--- config.mk ---
export PLATFORM = ihp-sg13g2
export DESIGN_NAME = mem_lsu_stage
export DESIGN_NICKNAME = d
export VERILOG_FILES = /design/src/rtl/mem_lsu_stage.sv
export SDC_FILE = /design/constraint.sdc
export NUM_CORES = 1
export LEC_CHECK = 0
export ABC_AREA = 1
export BUFFER_PORTS_ARGS = -buffer_cell sg13g2_buf_2
export CAP_MARGIN = 10
export CORE_ASPECT_RATIO = 1.75
export CORE_MARGIN = 25
export CORE_UTILIZATION = 54
export DETAILED_ROUTE_END_ITERATION = 8
export MAX_ROUTING_LAYER = Metal4
export PLACE_DENSITY = 0.83
export SKIP_CTS_REPAIR_TIMING = 1
export SLEW_MARGIN = 25
export SYNTH_ARGS = -nofsm -noshare
export SYNTH_HDL_FRONTEND = slang
export SYNTH_SLANG_ARGS = --single-unit
--- constraint.sdc ---
create_clock -name clk -period 2.1 [get_ports clk]
set_clock_uncertainty 0.2 [all_clocks]
set_input_delay 0.21 -clock clk [delete_from_list [all_inputs] [get_ports clk]]
set_output_delay 0.21 -clock clk [all_outputs]
set_load 0.02 [all_outputs]
--- src/rtl/mem_lsu_stage.sv ---
// Memory-access pipeline stage: decodes loads/stores, drives a variable-latency
// request/grant/response data-memory port, extends load data, flags alignment
// faults and bus timeouts, and registers the result into the WB register.
module mem_lsu_stage #(
  parameter int ADDR_W  = 32,
  parameter int TIMEOUT = 16
) (
  input  logic              clk,
  input  logic              rst,
  input  logic              in_valid,
  output logic              in_ready,
  input  logic [31:0]       in_pc,
  input  logic [31:0]       in_instr,
  input  logic [ADDR_W-1:0] in_addr,
  input  logic [31:0]       in_wdata,
  output logic              dm_req,
  output logic              dm_we,
  output logic [ADDR_W-1:0] dm_addr,
  output logic [3:0]        dm_byteen,
  output logic [31:0]       dm_wdata,
  input  logic              dm_gnt,
  input  logic              dm_rvalid,
  input  logic [31:0]       dm_rdata,
  output logic              ld_pending,
  output logic [4:0]        ld_rt,
  output logic              out_valid,
  output logic [31:0]       out_pc,
  output logic [31:0]       out_instr,
  output logic [31:0]       out_data,
  output logic [1:0]        out_exc
);

  localparam logic [5:0] OP_LB  = 6'h20;
  localparam logic [5:0] OP_LH  = 6'h21;
  localparam logic [5:0] OP_LW  = 6'h23;
  localparam logic [5:0] OP_LBU = 6'h24;
  localparam logic [5:0] OP_LHU = 6'h25;
  localparam logic [5:0] OP_SB  = 6'h28;
  localparam logic [5:0] OP_SH  = 6'h29;
  localparam logic [5:0] OP_SW  = 6'h2b;

  localparam logic [1:0] EXC_NONE = 2'b00;
  localparam logic [1:0] EXC_ADEL = 2'b01;
  localparam logic [1:0] EXC_ADES = 2'b10;
  localparam logic [1:0] EXC_DBE  = 2'b11;

  // Wide enough to hold TIMEOUT itself (the counter can reach it in RESP).
  localparam int CNT_W = $clog2(TIMEOUT + 2);
  localparam logic [CNT_W-1:0] CNT_ONE = CNT_W'(1);

  typedef enum logic [1:0] {
    S_IDLE = 2'd0,
    S_REQ  = 2'd1,
    S_RESP = 2'd2
  } state_e;

  function automatic logic is_load(input logic [5:0] op);
    return op inside {OP_LB, OP_LH, OP_LW, OP_LBU, OP_LHU};
  endfunction

  function automatic logic is_store(input logic [5:0] op);
    return op inside {OP_SB, OP_SH, OP_SW};
  endfunction

  function automatic logic is_misaligned(input logic [5:0] op, input logic [1:0] lo);
    case (op)
      OP_LW, OP_SW:         return lo != 2'b00;
      OP_LH, OP_LHU, OP_SH: return lo[0];
      default:              return 1'b0;
    endcase
  endfunction

  function automatic logic [31:0] load_extend(input logic [5:0] op, input logic [1:0] lane,
                                              input logic [31:0] rd);
    logic [7:0]  b;
    logic [15:0] h;
    case (lane)
      2'd0:    b = rd[7:0];
      2'd1:    b = rd[15:8];
      2'd2:    b = rd[23:16];
      default: b = rd[31:24];
    endcase
    h = lane[1] ? rd[31:16] : rd[15:0];
    case (op)
      OP_LB:   return {{24{b[7]}}, b};
      OP_LBU:  return {24'h0, b};
      OP_LH:   return {{16{h[15]}}, h};
      OP_LHU:  return {16'h0, h};
      default: return rd;
    endcase
  endfunction

  state_e              state_q, state_d;
  logic [CNT_W-1:0]    cnt_q;
  logic [31:0]         hold_pc, hold_instr, hold_wdata;
  logic [ADDR_W-1:0]   hold_addr;

  logic [5:0]          in_op, hold_op;
  logic                in_load, in_mem, in_fault, in_accept_mem;
  logic                hold_load, hold_store;
  logic                tmo;
  logic [31:0]         alu_res;
  logic [3:0]          st_byteen;
  logic [31:0]         st_wdata;

  logic                wb_en;
  logic [31:0]         wb_pc, wb_instr, wb_data;
  logic [1:0]          wb_exc;

  // ALU result seen as a 32-bit writeback value regardless of address width.
  if (ADDR_W >= 32) begin : g_alu_wide
    assign alu_res = in_addr[31:0];
  end else begin : g_alu_narrow
    assign alu_res = {{(32-ADDR_W){1'b0}}, in_addr};
  end

  assign in_op         = in_instr[31:26];
  assign in_load       = is_load(in_op);
  assign in_mem        = in_load | is_store(in_op);
  assign in_fault      = in_mem & is_misaligned(in_op, in_addr[1:0]);
  assign in_accept_mem = in_valid & in_mem & ~in_fault;

  assign hold_op    = hold_instr[31:26];
  assign hold_load  = is_load(hold_op);
  assign hold_store = is_store(hold_op);

  assign tmo = (TIMEOUT != 0) && (32'(cnt_q) >= 32'(TIMEOUT - 1));

  // State register.
  // NOTE: sequential state uses non-blocking assignments so every flop samples
  // pre-edge values; blocking here would create order-dependent simulation.
  always_ff @(posedge clk or negedge rst) begin
    if (!rst) state_q <= S_IDLE;
    else      state_q <= state_d;
  end

  // Next-state logic: grant/response take priority over the timeout.
  // NOTE: every combinational output gets a default first so no path leaves it
  // unassigned, which would otherwise infer a latch.
  always_comb begin
    state_d = state_q;
    case (state_q)
      S_IDLE: if (in_accept_mem) state_d = S_REQ;
      S_REQ: begin
        if (dm_gnt)   state_d = hold_store ? S_IDLE : S_RESP;
        else if (tmo) state_d = S_IDLE;
      end
      S_RESP: if (dm_rvalid || tmo) state_d = S_IDLE;
      default: state_d = S_IDLE;
    endcase
  end

  // Store lane steering from the held address and rt value.
  always_comb begin
    st_byteen = 4'b0000;
    st_wdata  = 32'h0;
    case (hold_op)
      OP_SB: begin
        st_byteen = 4'b0001 << hold_addr[1:0];
        st_wdata  = {4{hold_wdata[7:0]}};
      end
      OP_SH: begin
        st_byteen = hold_addr[1] ? 4'b1100 : 4'b0011;
        st_wdata  = {2{hold_wdata[15:0]}};
      end
      OP_SW: begin
        st_byteen = 4'b1111;
        st_wdata  = hold_wdata;
      end
      default: ;
    endcase
  end

  // Output logic: memory port, hazard outputs and the WB load request.
  always_comb begin
    in_ready   = 1'b0;
    dm_req     = 1'b0;
    dm_we      = 1'b0;
    dm_addr    = '0;
    dm_byteen  = 4'b0000;
    dm_wdata   = 32'h0;
    ld_pending = (state_q != S_IDLE) && hold_load;
    ld_rt      = hold_instr[20:16];
    wb_en      = 1'b0;
    wb_pc      = hold_pc;
    wb_instr   = hold_instr;
    wb_data    = 32'h0;
    wb_exc     = EXC_NONE;
    case (state_q)
      S_IDLE: begin
        in_ready = 1'b1;
        if (in_valid && !in_accept_mem) begin
          wb_en    = 1'b1;
          wb_pc    = in_pc;
          wb_instr = in_instr;
          wb_data  = in_mem ? 32'h0 : alu_res;
          wb_exc   = !in_fault ? EXC_NONE : (in_load ? EXC_ADEL : EXC_ADES);
        end
      end
      S_REQ: begin
        dm_req    = 1'b1;
        dm_we     = hold_store;
        dm_addr   = {hold_addr[ADDR_W-1:2], 2'b00};
        dm_byteen = st_byteen;
        dm_wdata  = st_wdata;
        if (dm_gnt) begin
          wb_en = hold_store;
        end else if (tmo) begin
          wb_en  = 1'b1;
          wb_exc = EXC_DBE;
        end
      end
      S_RESP: begin
        if (dm_rvalid) begin
          wb_en   = 1'b1;
          wb_data = load_extend(hold_op, hold_addr[1:0], dm_rdata);
        end else if (tmo) begin
          wb_en  = 1'b1;
          wb_exc = EXC_DBE;
        end
      end
      default: ;
    endcase
  end

  // Hold registers capture an accepted memory operation for the whole transaction.
  // NOTE: the hold registers are reset, not left undefined, because dm_* lanes
  // and ld_rt are decoded from them and must read 0 straight out of reset.
  always_ff @(posedge clk or negedge rst) begin
    if (!rst) begin
      hold_pc    <= 32'h0;
      hold_instr <= 32'h0;
      hold_addr  <= '0;
      hold_wdata <= 32'h0;
    end else if (in_accept_mem) begin
      hold_pc    <= in_pc;
      hold_instr <= in_instr;
      hold_addr  <= in_addr;
      hold_wdata <= in_wdata;
    end
  end

  // Timeout counter: cleared on entry to REQ, counts every REQ/RESP cycle.
  always_ff @(posedge clk or negedge rst) begin
    if (!rst)                                    cnt_q <= '0;
    else if (in_accept_mem && state_q == S_IDLE) cnt_q <= '0;
    else if (state_q != S_IDLE && TIMEOUT != 0)  cnt_q <= cnt_q + CNT_ONE;
  end

  // WB pipeline register: one-cycle valid pulse, payload held until next completion.
  always_ff @(posedge clk or negedge rst) begin
    if (!rst) begin
      out_valid <= 1'b0;
      out_pc    <= 32'h0;
      out_instr <= 32'h0;
      out_data  <= 32'h0;
      out_exc   <= EXC_NONE;
    end else begin
      out_valid <= wb_en;
      if (wb_en) begin
        out_pc    <= wb_pc;
        out_instr <= wb_instr;
        out_data  <= wb_data;
        out_exc   <= wb_exc;
      end
    end
  end

endmodule
Yosys cells after proc, flatten, opt, wreduce, memory -nomap -nowiden
Index checks and enable logic that the tools add are counted.
- bits in registers: 234
- input bits: 165
- output and inout bits: 176
- logic and storage cells: 100
- add/subtract/negate cells: 1
- order comparisons: 1
- eq/ne operators: 23
- shift-type cells: 1
- muxes and demuxes: 41
- bitwise gates (word level): 5
- reduce and logical (&&, ||, !) cells: 17
- operators by type and width (kind ; count):
    $mux 32 ; 9
    $pmux 32 s4 ; 1
    $eq 6x6->1 const B ; 16
    $pmux 32 s3 ; 1
    $pmux 32 s2 ; 1
    $pmux 8 s3 ; 1
    $mux 2 ; 11
    $mux 16 ; 1
    $pmux 2 s3 ; 2
    $pmux 4 s3 ; 1
    $mux 5 ; 2
    $reduce_bool 5->1 ; 2
    $mux 4 ; 2
    $mux 1 ; 7
    $reduce_bool 2->1 ; 3
    $reduce_bool 3->1 ; 2
    $add 5x1->5 const B ; 1
    $ge 5x4->1 const B ; 1
    $eq 2x1->1 const B ; 2
    $eq 2x2->1 const B ; 2
    $logic_not 2->1 ; 2
    $ne 2x2->1 const B ; 2
    $shl 1x2->4 const A ; 1
    $and 1x1->1 ; 3
    11 further kinds ; 13

Logic depth before layout (Yosys ltp)
Gate-level depths: netlist of run 1.
- depth after elaboration: 10
- gate-level depth with buffers: 14
- mapped depth without buffers: 11

Worst setup path before layout of run 1
No wires, ideal clock.
- kind: flip-flop to output port
- start point: register hold_instr[27]
- end point: output dm_wdata[0]
- data arrival time: 1.108 ns
- data required time: 1.690 ns
- setup slack: 0.582 ns
- cell stages (with the launch flop): 9
- buffers on the path: 1
- cells stage by stage: dfrbpq_1 -> buf_8 -> nor3_2 -> nand2_2 -> inv_4 -> nor2_2 -> nor2_1 -> inv_1 -> nor2_1
- longest elaborated chain between the ends: 3
- elaborated cells on any way between the ends: 5
- classes of those cells: eq/ne: 3; mux: 2
- ends and longest elaborated chain (what ; RTL line ; RTL):
    from (decl) ; 95 ; logic [31:0] hold_pc, hold_instr, hold_wdata;
    from (signal assigned) ; 237 ; hold_instr <= in_instr;
    $eq 6x6->1 ; 157 ; case (hold_op)
    $pmux 32 s3 (*) ; 157 ;
    $mux 32 (*) ; 189 ; case (state_q)
    to (decl) ; 20 ; output logic [31:0] dm_wdata,
Every way passes the cells marked *; elsewhere a longest branch is shown, timed or not.

Final worst setup path of run 1
- start point: input in_instr[26]
- end point: register out_pc[20]
- longest elaborated chain between the ends: 10
- elaborated cells on any way between the ends: 24
- classes of those cells: eq/ne: 8; mux: 5; bitwise: 5; reduce/logical: 6
- ends and longest elaborated chain (what ; RTL line ; RTL):
    from (decl) ; 13 ; input logic [31:0] in_instr,
    $eq 6x6->1, on equally long branches ; 58, 66, 62 ;
    $reduce_or 3->1 (tied with other cells) ; 66 ; case (op)
    $pmux 1 s2 / $or 1x1->1 (equally long branches) ; 66, 119 ;
    $and 1x1->1 ; 120 ; assign in_fault = in_mem & is_misaligned(in_op, in_addr[1:0]);
    $not 1->1 ; 121 ; assign in_accept_mem = in_valid & in_mem & ~in_fault;
    $and 1x1->1 (*) ; 121 ;
    $logic_not 1->1 (*) ; 192 ; if (in_valid && !in_accept_mem) begin
    $logic_and 1x1->1 (*) ; 192 ;
    $mux 1 / $mux 32 (equally long branches) ; 192 ;
    $pmux 1 s3 / $mux 32 (equally long branches) ; 189 ;
    to (signal assigned) ; 261 ; out_pc <= wb_pc;
    to (decl) ; 27 ; output logic [31:0] out_pc,
Marks and branches as above.
A chain may end at the register's enable or synchronous reset.

==> metrics.md, run 1 <==
| Metric | Value |
|---|---|
| Simple-gate share of the synthesized area | 18.2% |
| Crit Reg-Reg Startpoint | hold_instr[29]$_DFFE_PN0P_ |
| Area delta synth->final | 33.8% |
| Gr usage total | 15.3% |
| Endpoint, Worst Hold | out_data[0]$_DFFE_PN0P_ |
| Crit Path Max Fanout | 8 |
| H-Tree Depth | 3 |
| Final setup violating endpoints | 0 |
| Via density | 6.25 |
| Yosys reg bits | 234 |
| Min cycle time layout | 2.02 ns |
| Drt wl/cell | 32.6 um |
| TritonCTS clock tree | built |
| Synthesized cell area | 0.0212 mm^2 |
| Final worst path period share | 96.3% |
| Inserted Diodes | 0 |
| Nets | 2,003 |
| Reg2Reg Depth | 13 |
| Max frequency | 494 MHz |
| Worst-Skew Late Latency | 0.29 ns |
| Mean Syn Cell Area | 17.0 um^2 |
| Final Hold Slack | 0.0260 ns |
| Clk slew on worst S/H paths | 0.02 ns |
| WL final | 60,000 um |
| Xor and xnor area share after synthesis | 0.0686% |
| Share of layout cells above drive strength 1 | 28.0% |
| Vias | 11,500 |
| Width of the die | 200 um |
| Num rows | 68 |
| Num tapcells | 0 |
| PortBufs | 338 |
| Initial antenna violation count | 0 |
| Inserted Clock Buffers | 39 |
| Fillcell total | 1,512 |
| Power Dens Cells | 608 mW/mm^2 |
| Lkg Pwr | 0.892 uW |
| Most frequent cells in the layout | buf_2 (358), dfrbpq_1 (234), nand2_1 (178), buf_1 (140), o21ai_1 (131) |
| Clock Sinks | 234 |
| CP Capture Type | register |
| Syn Inst Count | 1,245 |
| Crit path launch type | primary input |
| Hold wc startpoint | in_valid |
| Bufs on Longest Clock Path | 3 |
| Core area | 0.0382 mm^2 |
| Post-synthesis sequential area ratio | 54.2% |
| Die area | 0.0622 mm^2 |
| Largest net degree at the start of global routing | 9 |
| Tightest Hold Check Type | primary input to register |
| Post-route ant nets | 0 |
| Post-synthesis mux area share | 6.78% |
| Compound-Gate Fraction of Synth Area | 12.1% |
| Max-cap viol count | 0 |
| First-pass GRT wire length | 78,200 um |
| Final HPWL DP | 44,100 um |
| Worst path arrival time | 1.99 ns |
| Commonest non-fill, non-tap cell in the layout | buf_2 |
| RSZ-0062 raised after global routing | yes |
| Post-synthesis cell type count | 30 |
| CP required | 2.06 ns |
| Worst Hold Depth | 5 |
| Worst-Margin Slew | 0.420 ns |
| Critical path origin | in_instr[26] |
| R2r setup slk | 0.18 ns |
| Placed cell area | 0.0245 mm^2 |
| FF-to-FF End | out_pc[20]$_DFFE_PN0P_ |
| DR iter-0 viols | 1,076 |
| Run status | completed |
| Remaining global-route overflow | 0 |
| First drt pass iteration count | 5 |
| Clk root buf | buf_8 |
| Total number of yosys warnings | 1 |
| Max VDD drop | 10,800 uV |
| Final instance area | 0.0283 mm^2 |
| Residual DRC | 0 |
| Max-fanout violation count | 0 |
| Die Y | 312 um |
| Placer Congestion | 0.731 |
| Starting density of the core | 55.3% |
| Final Max Slew Viols | 0 |
| Setup CP Type | primary input to register |
| Worst rel slew slack | 83.2% |
| Top Ports | 341 |
| Layout Utilization | 74.0% |
| Vias in the first global route | 10,400 |
| Largest family of logic cells by synthesized area | simple AND/OR/NAND/NOR gates |
| Final hold vios | 0 |
stage by stage:
step           TNS (ns)  power, uW  setup slack, ns  cells
2_1_floorplan         0      11400            0.582   1246
3_3_place_gp          0      12900            0.234   1665
3_5_place_dp          0      13000            0.157   1665
4_1_cts          -0.263      16900          -0.0554   1707
5_1_grt          -0.339      17900          -0.0634   1839
6_report              0      17200           0.0768   1839
routing by layer:
metal | global-route usage [%] | vias up | wire (um)
Metal4 | 0.730 | 0 | 4360
Metal1 | - | 5473 | -
Metal3 | 16.3 | 539 | 24500
Metal2 | 28.7 | 5476 | 31100
Metal5 | - | - | 0
sequential cells by signal, summed over array words and instances, names as in the netlist, 2 cells and up:
register and flops:
hold_addr 32, hold_instr 32, hold_pc 32, hold_wdata 32
out_data 32, out_instr 32, out_pc 32, cnt_q 5
out_exc 2, state_q 2
area by class of cell:
cell class	instances	area (um^2)	share of cell area [%]
flip-flops and latches	234	11500	40.5
multi-input cells	795	7870	27.8
repair buffers	633	6480	22.9
clock buffers	42	1710	6.04
inverters	133	769	2.72
tie cells	2	14.5	0.0513
cell usage after synthesis (all sizes together):
| library cell | n | share of area, % |
|---|---|---|
| a21oi | 59 | 2.5 |
| a221oi | 3 | 0.21 |
| a22oi | 73 | 3.7 |
| and2 | 1 | 0.043 |
| buf | 82 | 5.0 |
| dfrbpq | 234 | 54 |
| inv | 133 | 3.6 |
| mux2 | 79 | 6.8 |
| nand2 | 270 | 11 |
| nand2b | 3 | 0.15 |
| nand3 | 41 | 1.8 |
| nand3b | 6 | 0.36 |
| nor2 | 78 | 2.7 |
| nor2b | 43 | 1.9 |
| nor3 | 7 | 0.47 |
| o21ai | 131 | 5.6 |
| tielo | 1 | 0.034 |
| xor2 | 1 | 0.069 |
critical path, cell delays in order:
cell and delay [ns]:
dlygate4sd3_1 0.38, buf_2 0.11, nand3_1 0.12, nor2b_2 0.09
nor2b_1 0.06, nor3_1 0.09, nand2_1 0.09, nand3_1 0.09
nand2_2 0.24, inv_16 0.07, buf_8 0.09, buf_1 0.19
nand2_2 0.09, nand2_1 0.06
cells by family (layout without fill, tap and decap cells):
| family | Yosys count | after routing |
|---|---|---|
| DFF | 234 | 234 |
| AOI/OAI and AO/OA | 266 | 266 |
| other | 1 | 2 |
| xor gates and xnor gates | 1 | 1 |
| buffers and inverters | 215 | 808 |
| and+or+nand+nor | 449 | 449 |
| muxes | 79 | 79 |
worst max-delay path by stage:
stage / to / slack [ns] / depth (start not counted)
global placement: out_data[15]$_DFFE_PN0P_ / 0.23 / 12
detailed placement: out_data[12]$_DFFE_PN0P_ / 0.16 / 12
global route: dm_wdata[29] / -0.06 / 10
floorplan: dm_wdata[0] / 0.58 / 8
CTS: dm_wdata[22] / -0.06 / 10
finish: out_pc[20]$_DFFE_PN0P_ / 0.08 / 14
where the power goes:
group | switching, uW | internal, uW
clock | 1300 | 2590
sequential | 659 | 8120
combinational | 2740 | 1800
No activity file was read; power rests on OpenSTA's default activity.
==> run 2, diff against run 1 <==
--- a/config.mk
+++ b/config.mk
@@ -5,15 +5,14 @@
 export SDC_FILE = /design/constraint.sdc
 export NUM_CORES = 1
 export LEC_CHECK = 0
-export ABC_AREA = 1
 export BUFFER_PORTS_ARGS = -buffer_cell sg13g2_buf_2
 export CAP_MARGIN = 10
 export CORE_ASPECT_RATIO = 1.75
 export CORE_MARGIN = 25
-export CORE_UTILIZATION = 54
+export CORE_UTILIZATION = 53
 export DETAILED_ROUTE_END_ITERATION = 8
 export MAX_ROUTING_LAYER = Metal4
-export PLACE_DENSITY = 0.83
+export PLACE_DENSITY = 0.93
 export SKIP_CTS_REPAIR_TIMING = 1
 export SLEW_MARGIN = 25
 export SYNTH_ARGS = -nofsm -noshare
==> run 2 against run 1 <==
Routed wire length up 2.1%. Power fell by 15%. Critical path depth fell by 5. Worst hold slack worse by 0.0051 ns. Synthesized cell count fell by 18%. Global-route usage rose by 0.082 points. Clock power rose by 1%. Via count is 5.8% lower. Largest cell class unchanged. Critical endpoint is now dm_wdata[21]. Sequential power shrank 9.8%. Register-to-register slack barely moved. Worst setup slack improved by 0.046 ns.
==> metrics.md, run 2 <==
| Metric | Value |
|---|---|
| Syn Inst Count | 1,025 (-18%) |
| Share of layout cells above drive strength 1 | 25.5% (-2.5 points) |
| Clock Sinks | 234 (unchanged) |
| Post-route ant nets | 0 (unchanged) |
| Worst path depth | 9 (-5) |
| Most frequent cells in the layout | buf_2 (351), dfrbpq_1 (234), mux2_1 (166), buf_1 (138), dlygate4sd3_1 (131) |
| Share of the synthesized area in the top cell type | 56.0% (+1.8 points) |
| TritonCTS clock tree | built |
| Inserted Clock Buffers | 39 (unchanged) |
| Num tapcells | 0 (unchanged) |
| Num rows | 68 (unchanged) |
| Largest net degree at the start of global routing | 9 (unchanged) |
| Tot Pwr | 14,700 uW (-15%) |
| Die Y | 310 um (-0.60%) |
| Vias | 10,800 (-5.8%) |
| Metal3 wire length | 24,900 um (+1.7%) |
| Vias in the first global route | 9,774 (-5.8%) |
| Final HPWL DP | 43,400 um (-1.5%) |
| DR iter-0 viols | 834 (-22%) |
| Run status | completed |
| Commonest non-fill, non-tap cell in the layout | buf_2 |
| Final hold vios | 0 (unchanged) |
| Min cycle time layout | 1.98 ns (-0.0457 ns) |
| Area leader, netlist | dfrbpq_1 |
| Crit Path Max Fanout | 7 (-1) |
| Yosys reg bits | 234 (unchanged) |
| Total number of yosys warnings | 1 (unchanged) |
| Crit path launch type | register |
| Max frequency | 506 MHz (+2.3%) |
| Bufs on Longest Clock Path | 3 (unchanged) |
| Slowest cell on crit path | nor2_2 |
| Starting density of the core | 53.9% (-1.4 points) |
| First-pass GRT wire length | 77,200 um (-1.2%) |
| Initial antenna violation count | 0 (unchanged) |
| Crit-path max cell delay | 0.21 ns (-0.17 ns) |
| FF-to-FF End | out_data[30]$_DFFE_PN0P_ |
| Remaining global-route overflow | 0 (unchanged) |
| DR top layer | Metal4 |
| Via density | 6.75 (+8.0%) |
| R2r setup slk | 0.17 ns (about the same) |
| Max-cap viol count | 0 (unchanged) |
| Sequential share of power | 54.0% (+3.0 points) |
| Worst rel slew slack | 83.4% (+0.20 points) |
| Commonest cells post-synth | dfrbpq_1 (234), mux2_1 (166), a22oi_1 (108) |
| H-Tree Depth | 3 (unchanged) |
| Inserted Diodes | 0 (unchanged) |
| Delay-heaviest family, CP | simple AND/OR/NAND/NOR gates |
| Hold wc startpoint | in_instr[27] |
| Tightest Hold Check Type | primary input to register |
| Top_reg_cell synth | dfrbpq_1 |
| Max-fanout violation count | 0 (unchanged) |
| Most common cell in the netlist | dfrbpq_1 |
| DP Worst Slack | 0.0761 ns (-0.0809 ns) |
| Lkg Pwr | 0.952 uW (+6.6%) |
| Residual DRC | 0 (unchanged) |
| Nets | 1,768 (-12%) |
| Clk root buf | buf_8 |
| Gate power share | 19.2% (-7.2 points) |
| WP buf/inv | 4 (-1) |
| CP Capture Type | output port |
| Switching pwr | 3320 uW (-29%) |
| Crit path to | dm_wdata[21] |
| Switching Share | 22.6% (-4.7 points) |
| Core area | 0.0380 mm^2 (-0.65%) |
| Clock Power Share | 26.8% (+4.2 points) |
| Synthesized cell area | 0.0205 mm^2 (-3.2%) |
| Post-synthesis sequential area ratio | 56.0% (+1.8 points) |
| Drt wl/cell | 38.2 um (+17%) |
| Placer Congestion | 0.727 (-0.51%) |
| CP required | 1.69 ns (-0.37 ns) |
| CP cell instances | nand2b_1 > buf_1 > nor3_2 > buf_8 > nand2_1 > nor2_2 > a22oi_1 > inv_1 > buf_2 |
| Setup WS post-layout | 0.122 ns (+0.0457 ns) |
| First drt pass iteration count | 5 (unchanged) |
| Metal2 WL | 31,400 um (+1.0%) |
| Critical path origin | hold_instr[30]$_DFFE_PN0P_ |
| Post-synthesis cell type count | 33 (+10%) |
| WL final | 61,300 um (+2.1%) |
| Final setup violating endpoints | 0 (unchanged) |
| Gr usage total | 15.4% (+0.082 points) |
| Width of the die | 199 um (-0.53%) |
| Mean Syn Cell Area | 20.0 um^2 (+18%) |
| Max VDD drop | 10,600 uV (-1.8%) |
| Worst-Margin Slew | 0.415 ns (-0.00494 ns) |
| Crit Reg-Reg Startpoint | hold_instr[29]$_DFFE_PN0P_ |
| Area delta synth->final | 34.7% |
| Setup CP Type | register to output port |
| Worst-Skew Late Latency | 0.29 ns (about the same) |
| Die area | 0.0615 mm^2 (-1.1%) |
| Pint | 11,400 uW (-9.2%) |
| PortBufs | 338 (unchanged) |
| Main area contributors after synthesis | dfrbpq_1 (56%), mux2_1 (15%), a22oi_1 (5.7%) |
| Power Dens Cells | 532 mW/mm^2 (-12%) |
| Top Ports | 341 (unchanged) |
| Worst path arrival time | 1.57 ns (-0.42 ns) |
| Clk slew on worst S/H paths | 0.03 ns (about the same) |
| Final worst path period share | 94.2% (-2.2 points) |
| RSZ-0062 raised after global routing | no |
| Metal4 wire length | 4900 um (+12%) |
| Final Max Slew Viols | 0 (unchanged) |
| Reg2Reg Depth | 9 (-4) |
[run 2: cell types whose count changed in the layout (fill, tap and decap cells not counted), sizes merged, moves of 35 or more]
cell	change
a22oi	+35
mux2	+87
and2	+53
inv	-42
nor2	-47
nand2	-229
a21oi	-44
o21ai	-35
[run 2: cell type report]
class	count	area, um^2
tie	2	14.5
multi-input combinational	607	7390
clock buffer	42	1710
inverter	91	526
timing repair buffer	628	6470
sequential	234	11500
fill	1379	10400
[run 2: kinds of logic (layout without fill, tap and decap cells)]
kind of cell	count (synthesis)	after routing	share of synthesized area, %
other	1	2	0.0355
AO/OA/AOI/OAI	231	231	11.4
buffers and inverters	183	761	7.92
multiplexers	173	173	16.0
flip-flops	234	234	56.0
AND/OR/NAND/NOR	203	203	8.58
[run 2: through the flow]
stage          instances  cell area [um^2]  hold WS (ns)  utilization, %  TNS (ns)
5_1_grt             1604             27600       0.00960            72.6         0
3_3_place_gp        1428             23700        0.0780            62.3         0
6_report            1604             27600        0.0210            72.6         0
3_5_place_dp        1429             23700        0.0892            62.3         0
2_1_floorplan       1026             20500        0.0631               -         0
4_1_cts             1471             25400        -0.108            66.8    -0.292
[run 2: how the worst min path moves through the flow]
stage,endpoint,cells past startpoint
6_report,out_instr[27]$_DFFE_PN0P_,3
5_1_grt,out_data[15]$_DFFE_PN0P_,4
4_1_cts,hold_wdata[5]$_DFFE_PN0P_,2
3_5_place_dp,out_pc[13]$_DFFE_PN0P_,2
3_3_place_gp,hold_instr[30]$_DFFE_PN0P_,1
2_1_floorplan,hold_instr[30]$_DFFE_PN0P_,1
[run 2: power by group through the flow]
stage	sequential [uW]	combinational, uW	clock, uW
global route	8000	3020	4100
CTS	7890	2570	3920
finish	7920	2820	3940
floorplan	8030	1400	0
global placement	7860	2460	0
detailed placement	7920	2540	0
[run 2: metal layers]
layer   global-route usage [%]  up-vias
Metal1                       -     4930
Metal2                    28.7     5268
Metal3                    16.3      622
Metal4                   0.925        0
Metal5                       -        -
[run 2: worst register-to-register path, stage delays in order (launching register included)]
cell and delay, ns:
dfrbpq_1 0.24, inv_1 0.05, or4_1 0.26, a221oi_1 0.21, a221oi_1 0.07, buf_2 0.16
inv_16 0.05, buf_1 0.11, buf_1 0.22, mux2_1 0.22
==> run 3, diff against run 2 <==
--- a/config.mk
+++ b/config.mk
@@ -11,8 +11,10 @@
 export CORE_MARGIN = 25
 export CORE_UTILIZATION = 53
 export DETAILED_ROUTE_END_ITERATION = 8
+export GPL_TIMING_DRIVEN = 0
 export MAX_ROUTING_LAYER = Metal4
 export PLACE_DENSITY = 0.93
+export RECOVER_POWER = 50
 export SKIP_CTS_REPAIR_TIMING = 1
 export SLEW_MARGIN = 25
 export SYNTH_ARGS = -nofsm -noshare
==> run 3 against run 2 <==
Combinational power up 8.9%. Largest power group unchanged. Critical path type unchanged. Worst hold slack worse by 0.0063 ns. Register-to-register slack worse by 0.09 ns.
==> metrics.md, run 3 (same netlist as run 2, synthesis figures left out) <==
| Metric | Value |
|---|---|
| Drt wl/cell | 42.2 um (+11%) |
| Delay-heaviest family, CP | simple AND/OR/NAND/NOR gates |
| Placed Cells | 1,473 (+3.1%) |
| Final HPWL DP | 47,500 um (+9.3%) |
| Vias in the first global route | 10,500 (+7.0%) |
| Worst Hold Depth | 3 (unchanged) |
| Setup TNS | 0 ns (unchanged) |
| CP cell instances | buf_4 > nand2b_2 > nor4_2 > buf_2 > buf_4 > a22oi_1 > o21ai_1 > and2_1 > buf_2 |
| Clock Sinks | 234 (unchanged) |
| Final setup violating endpoints | 0 (unchanged) |
| Endpoint, Worst Hold | out_instr[28]$_DFFE_PN0P_ |
| Die area | 0.0615 mm^2 (unchanged) |
| Slowest cell on crit path | nor4_2 |
| Num tapcells | 0 (unchanged) |
| FF-to-FF End | out_pc[24]$_DFFE_PN0P_ |
| Inserted Diodes | 0 (unchanged) |
| Post-route ant nets | 0 (unchanged) |
| PortBufs | 337 (-0.30%) |
| R2r setup slk | 0.08 ns (-0.09 ns) |
| Bufs on Longest Clock Path | 3 (unchanged) |
| Nets | 1,818 (+2.8%) |
| Vias | 11,700 (+7.8%) |
| Via density | 7.05 (+4.6%) |
| Width of the die | 199 um (unchanged) |
| Max-cap viol count | 0 (unchanged) |
| Placer Congestion | 0.735 (+1.1%) |
| CP Capture Type | output port |
| Area delta synth->final | 37.9% |
| First-pass GRT wire length | 86,400 um (+12%) |
| Min cycle time layout | 2.07 ns (+0.0887 ns) |
| Initial antenna violation count | 0 (unchanged) |
| WL final | 69,800 um (+14%) |
| Post-Layout Cell Count | 1,654 (+3.1%) |
| WP buf/inv | 4 (unchanged) |
| Crit Reg-Reg Startpoint | hold_instr[30]$_DFFE_PN0P_ |
| Power Dens Cells | 531 mW/mm^2 (-0.30%) |
| Fillcell total | 1,417 (+2.8%) |
| Metal4 wire length | 7980 um (+63%) |
| Max-fanout violation count | 0 (unchanged) |
| TritonCTS clock tree | built |
| Tot Pwr | 15,000 uW (+2.0%) |
| Lkg Pwr | 0.908 uW (-4.5%) |
| Share of layout cells above drive strength 1 | 22.0% (-3.5 points) |
| DR iter-0 viols | 1,154 (+38%) |
| CP required | 1.69 ns (about the same) |
| Worst path arrival time | 1.66 ns (+0.09 ns) |
| Die Y | 310 um (unchanged) |
| Tightest Hold Check Type | primary input to register |
| Final worst path period share | 98.4% (+4.2 points) |
| Gr usage total | 17.5% (+2.0 points) |
| Largest net degree at the start of global routing | 9 (unchanged) |
| Hold wc startpoint | in_instr[28] |
| Setup CP Type | register to output port |
| Remaining global-route overflow | 0 (unchanged) |
| Most frequent cells in the layout | buf_2 (278), dfrbpq_1 (234), buf_1 (232), mux2_1 (166), dlygate4sd3_1 (132) |
| Crit Path Max Fanout | 8 (+1) |
| Metal3 wire length | 27,400 um (+10%) |
| Inserted Clock Buffers | 39 (unchanged) |
| Starting density of the core | 53.9% (unchanged) |
| Final Max Slew Viols | 0 (unchanged) |
| Max VDD drop | 5590 uV (-47%) |
| Clk root buf | buf_8 |
| Clk slew on worst S/H paths | 0.03 ns (about the same) |
| Num rows | 68 (unchanged) |
| Top Ports | 341 (unchanged) |
| Crit-path max cell delay | 0.21 ns (about the same) |
| Worst-Skew Late Latency | 0.30 ns (about the same) |
| Commonest non-fill, non-tap cell in the layout | buf_2 |
| Residual DRC | 0 (unchanged) |
| Crit path launch type | register |
| Run status | completed |
| Reg2Reg Depth | 11 (+2) |
| H-Tree Depth | 3 (unchanged) |
| Metal2 WL | 34,400 um (+9.4%) |
| Final hold vios | 0 (unchanged) |
| First drt pass iteration count | 5 (unchanged) |
| Max frequency | 484 MHz (-4.3%) |
| Worst-Margin Slew | 0.440 ns (+0.0249 ns) |
| Layout Utilization | 74.3% (+1.7 points) |
| Core area | 0.0380 mm^2 (unchanged) |
| Worst rel slew slack | 82.4% (-0.99 points) |
-- run 3: cell types whose count changed in the layout (fill, tap and decap cells not counted), moves of 2 or more --
cell    change
buf_1      +94
buf_16      +2
buf_2      -73
buf_4      +11
buf_8      +15
-- run 3: worst max path at each step --
stage / startpoint / endpoint / slack [ns] / depth (start not counted)
3_5_place_dp: state_q[1]$_DFFE_PN0P_ / out_data[17]$_DFFE_PN0P_ / -0.35 / 13
5_1_grt: hold_instr[29]$_DFFE_PN0P_ / dm_wdata[25] / -0.08 / 9
4_1_cts: state_q[1]$_DFFE_PN0P_ / out_data[10]$_DFFE_PN0P_ / -0.36 / 13
3_3_place_gp: rst / hold_pc[28]$_DFFE_PN0P_ / -1.39 / 1
6_report: hold_instr[27]$_DFFE_PN0P_ / dm_wdata[26] / 0.03 / 9
2_1_floorplan: in_instr[27] / out_data[28]$_DFFE_PN0P_ / 0.59 / 9
-- run 3: through the flow --
step	worst slack [ns]	cell area [um^2]	hold WS [ns]
detailed placement	-0.354	24300	0.0828
global route	-0.0805	28200	0.0155
finish	0.0338	28200	0.0147
floorplan	0.588	20500	0.0631
global placement	-1.39	23500	0.0820
CTS	-0.364	26000	-0.115
-- run 3: area by class of cell --
| cell class | count | area (um^2) | area share [%] |
|---|---|---|---|
| sequential | 234 | 11500 | 40.6 |
| multi-input combinational | 607 | 7400 | 26.2 |
| timing repair buffer | 586 | 6000 | 21.3 |
| clock buffer | 42 | 1710 | 6.06 |
| buffer | 92 | 1110 | 3.93 |
| inverter | 91 | 526 | 1.86 |
| tie | 2 | 14.5 | 0.0514 |
-- run 3: power breakdown --
part | total (uW) | switching (uW) | internal [uW]
Sequential | 7900 | 451 | 7450
Clock | 4010 | 1410 | 2590
Combinational | 3070 | 1690 | 1380
-- run 3: layer usage --
metal | GRT usage [%] | vias to the layer above | part of all wire [%]
Metal1 | - | 5024 | -
Metal2 | 32.7 | 5701 | 49
Metal3 | 17.8 | 941 | 39
Metal4 | 1.78 | 0 | 11
Metal5 | - | - | 0
-- run 3: tightest hold or removal path, stage by stage --
cell     delay (ns)
buf_1          0.09
a22oi_1        0.11
o21ai_1        0.05
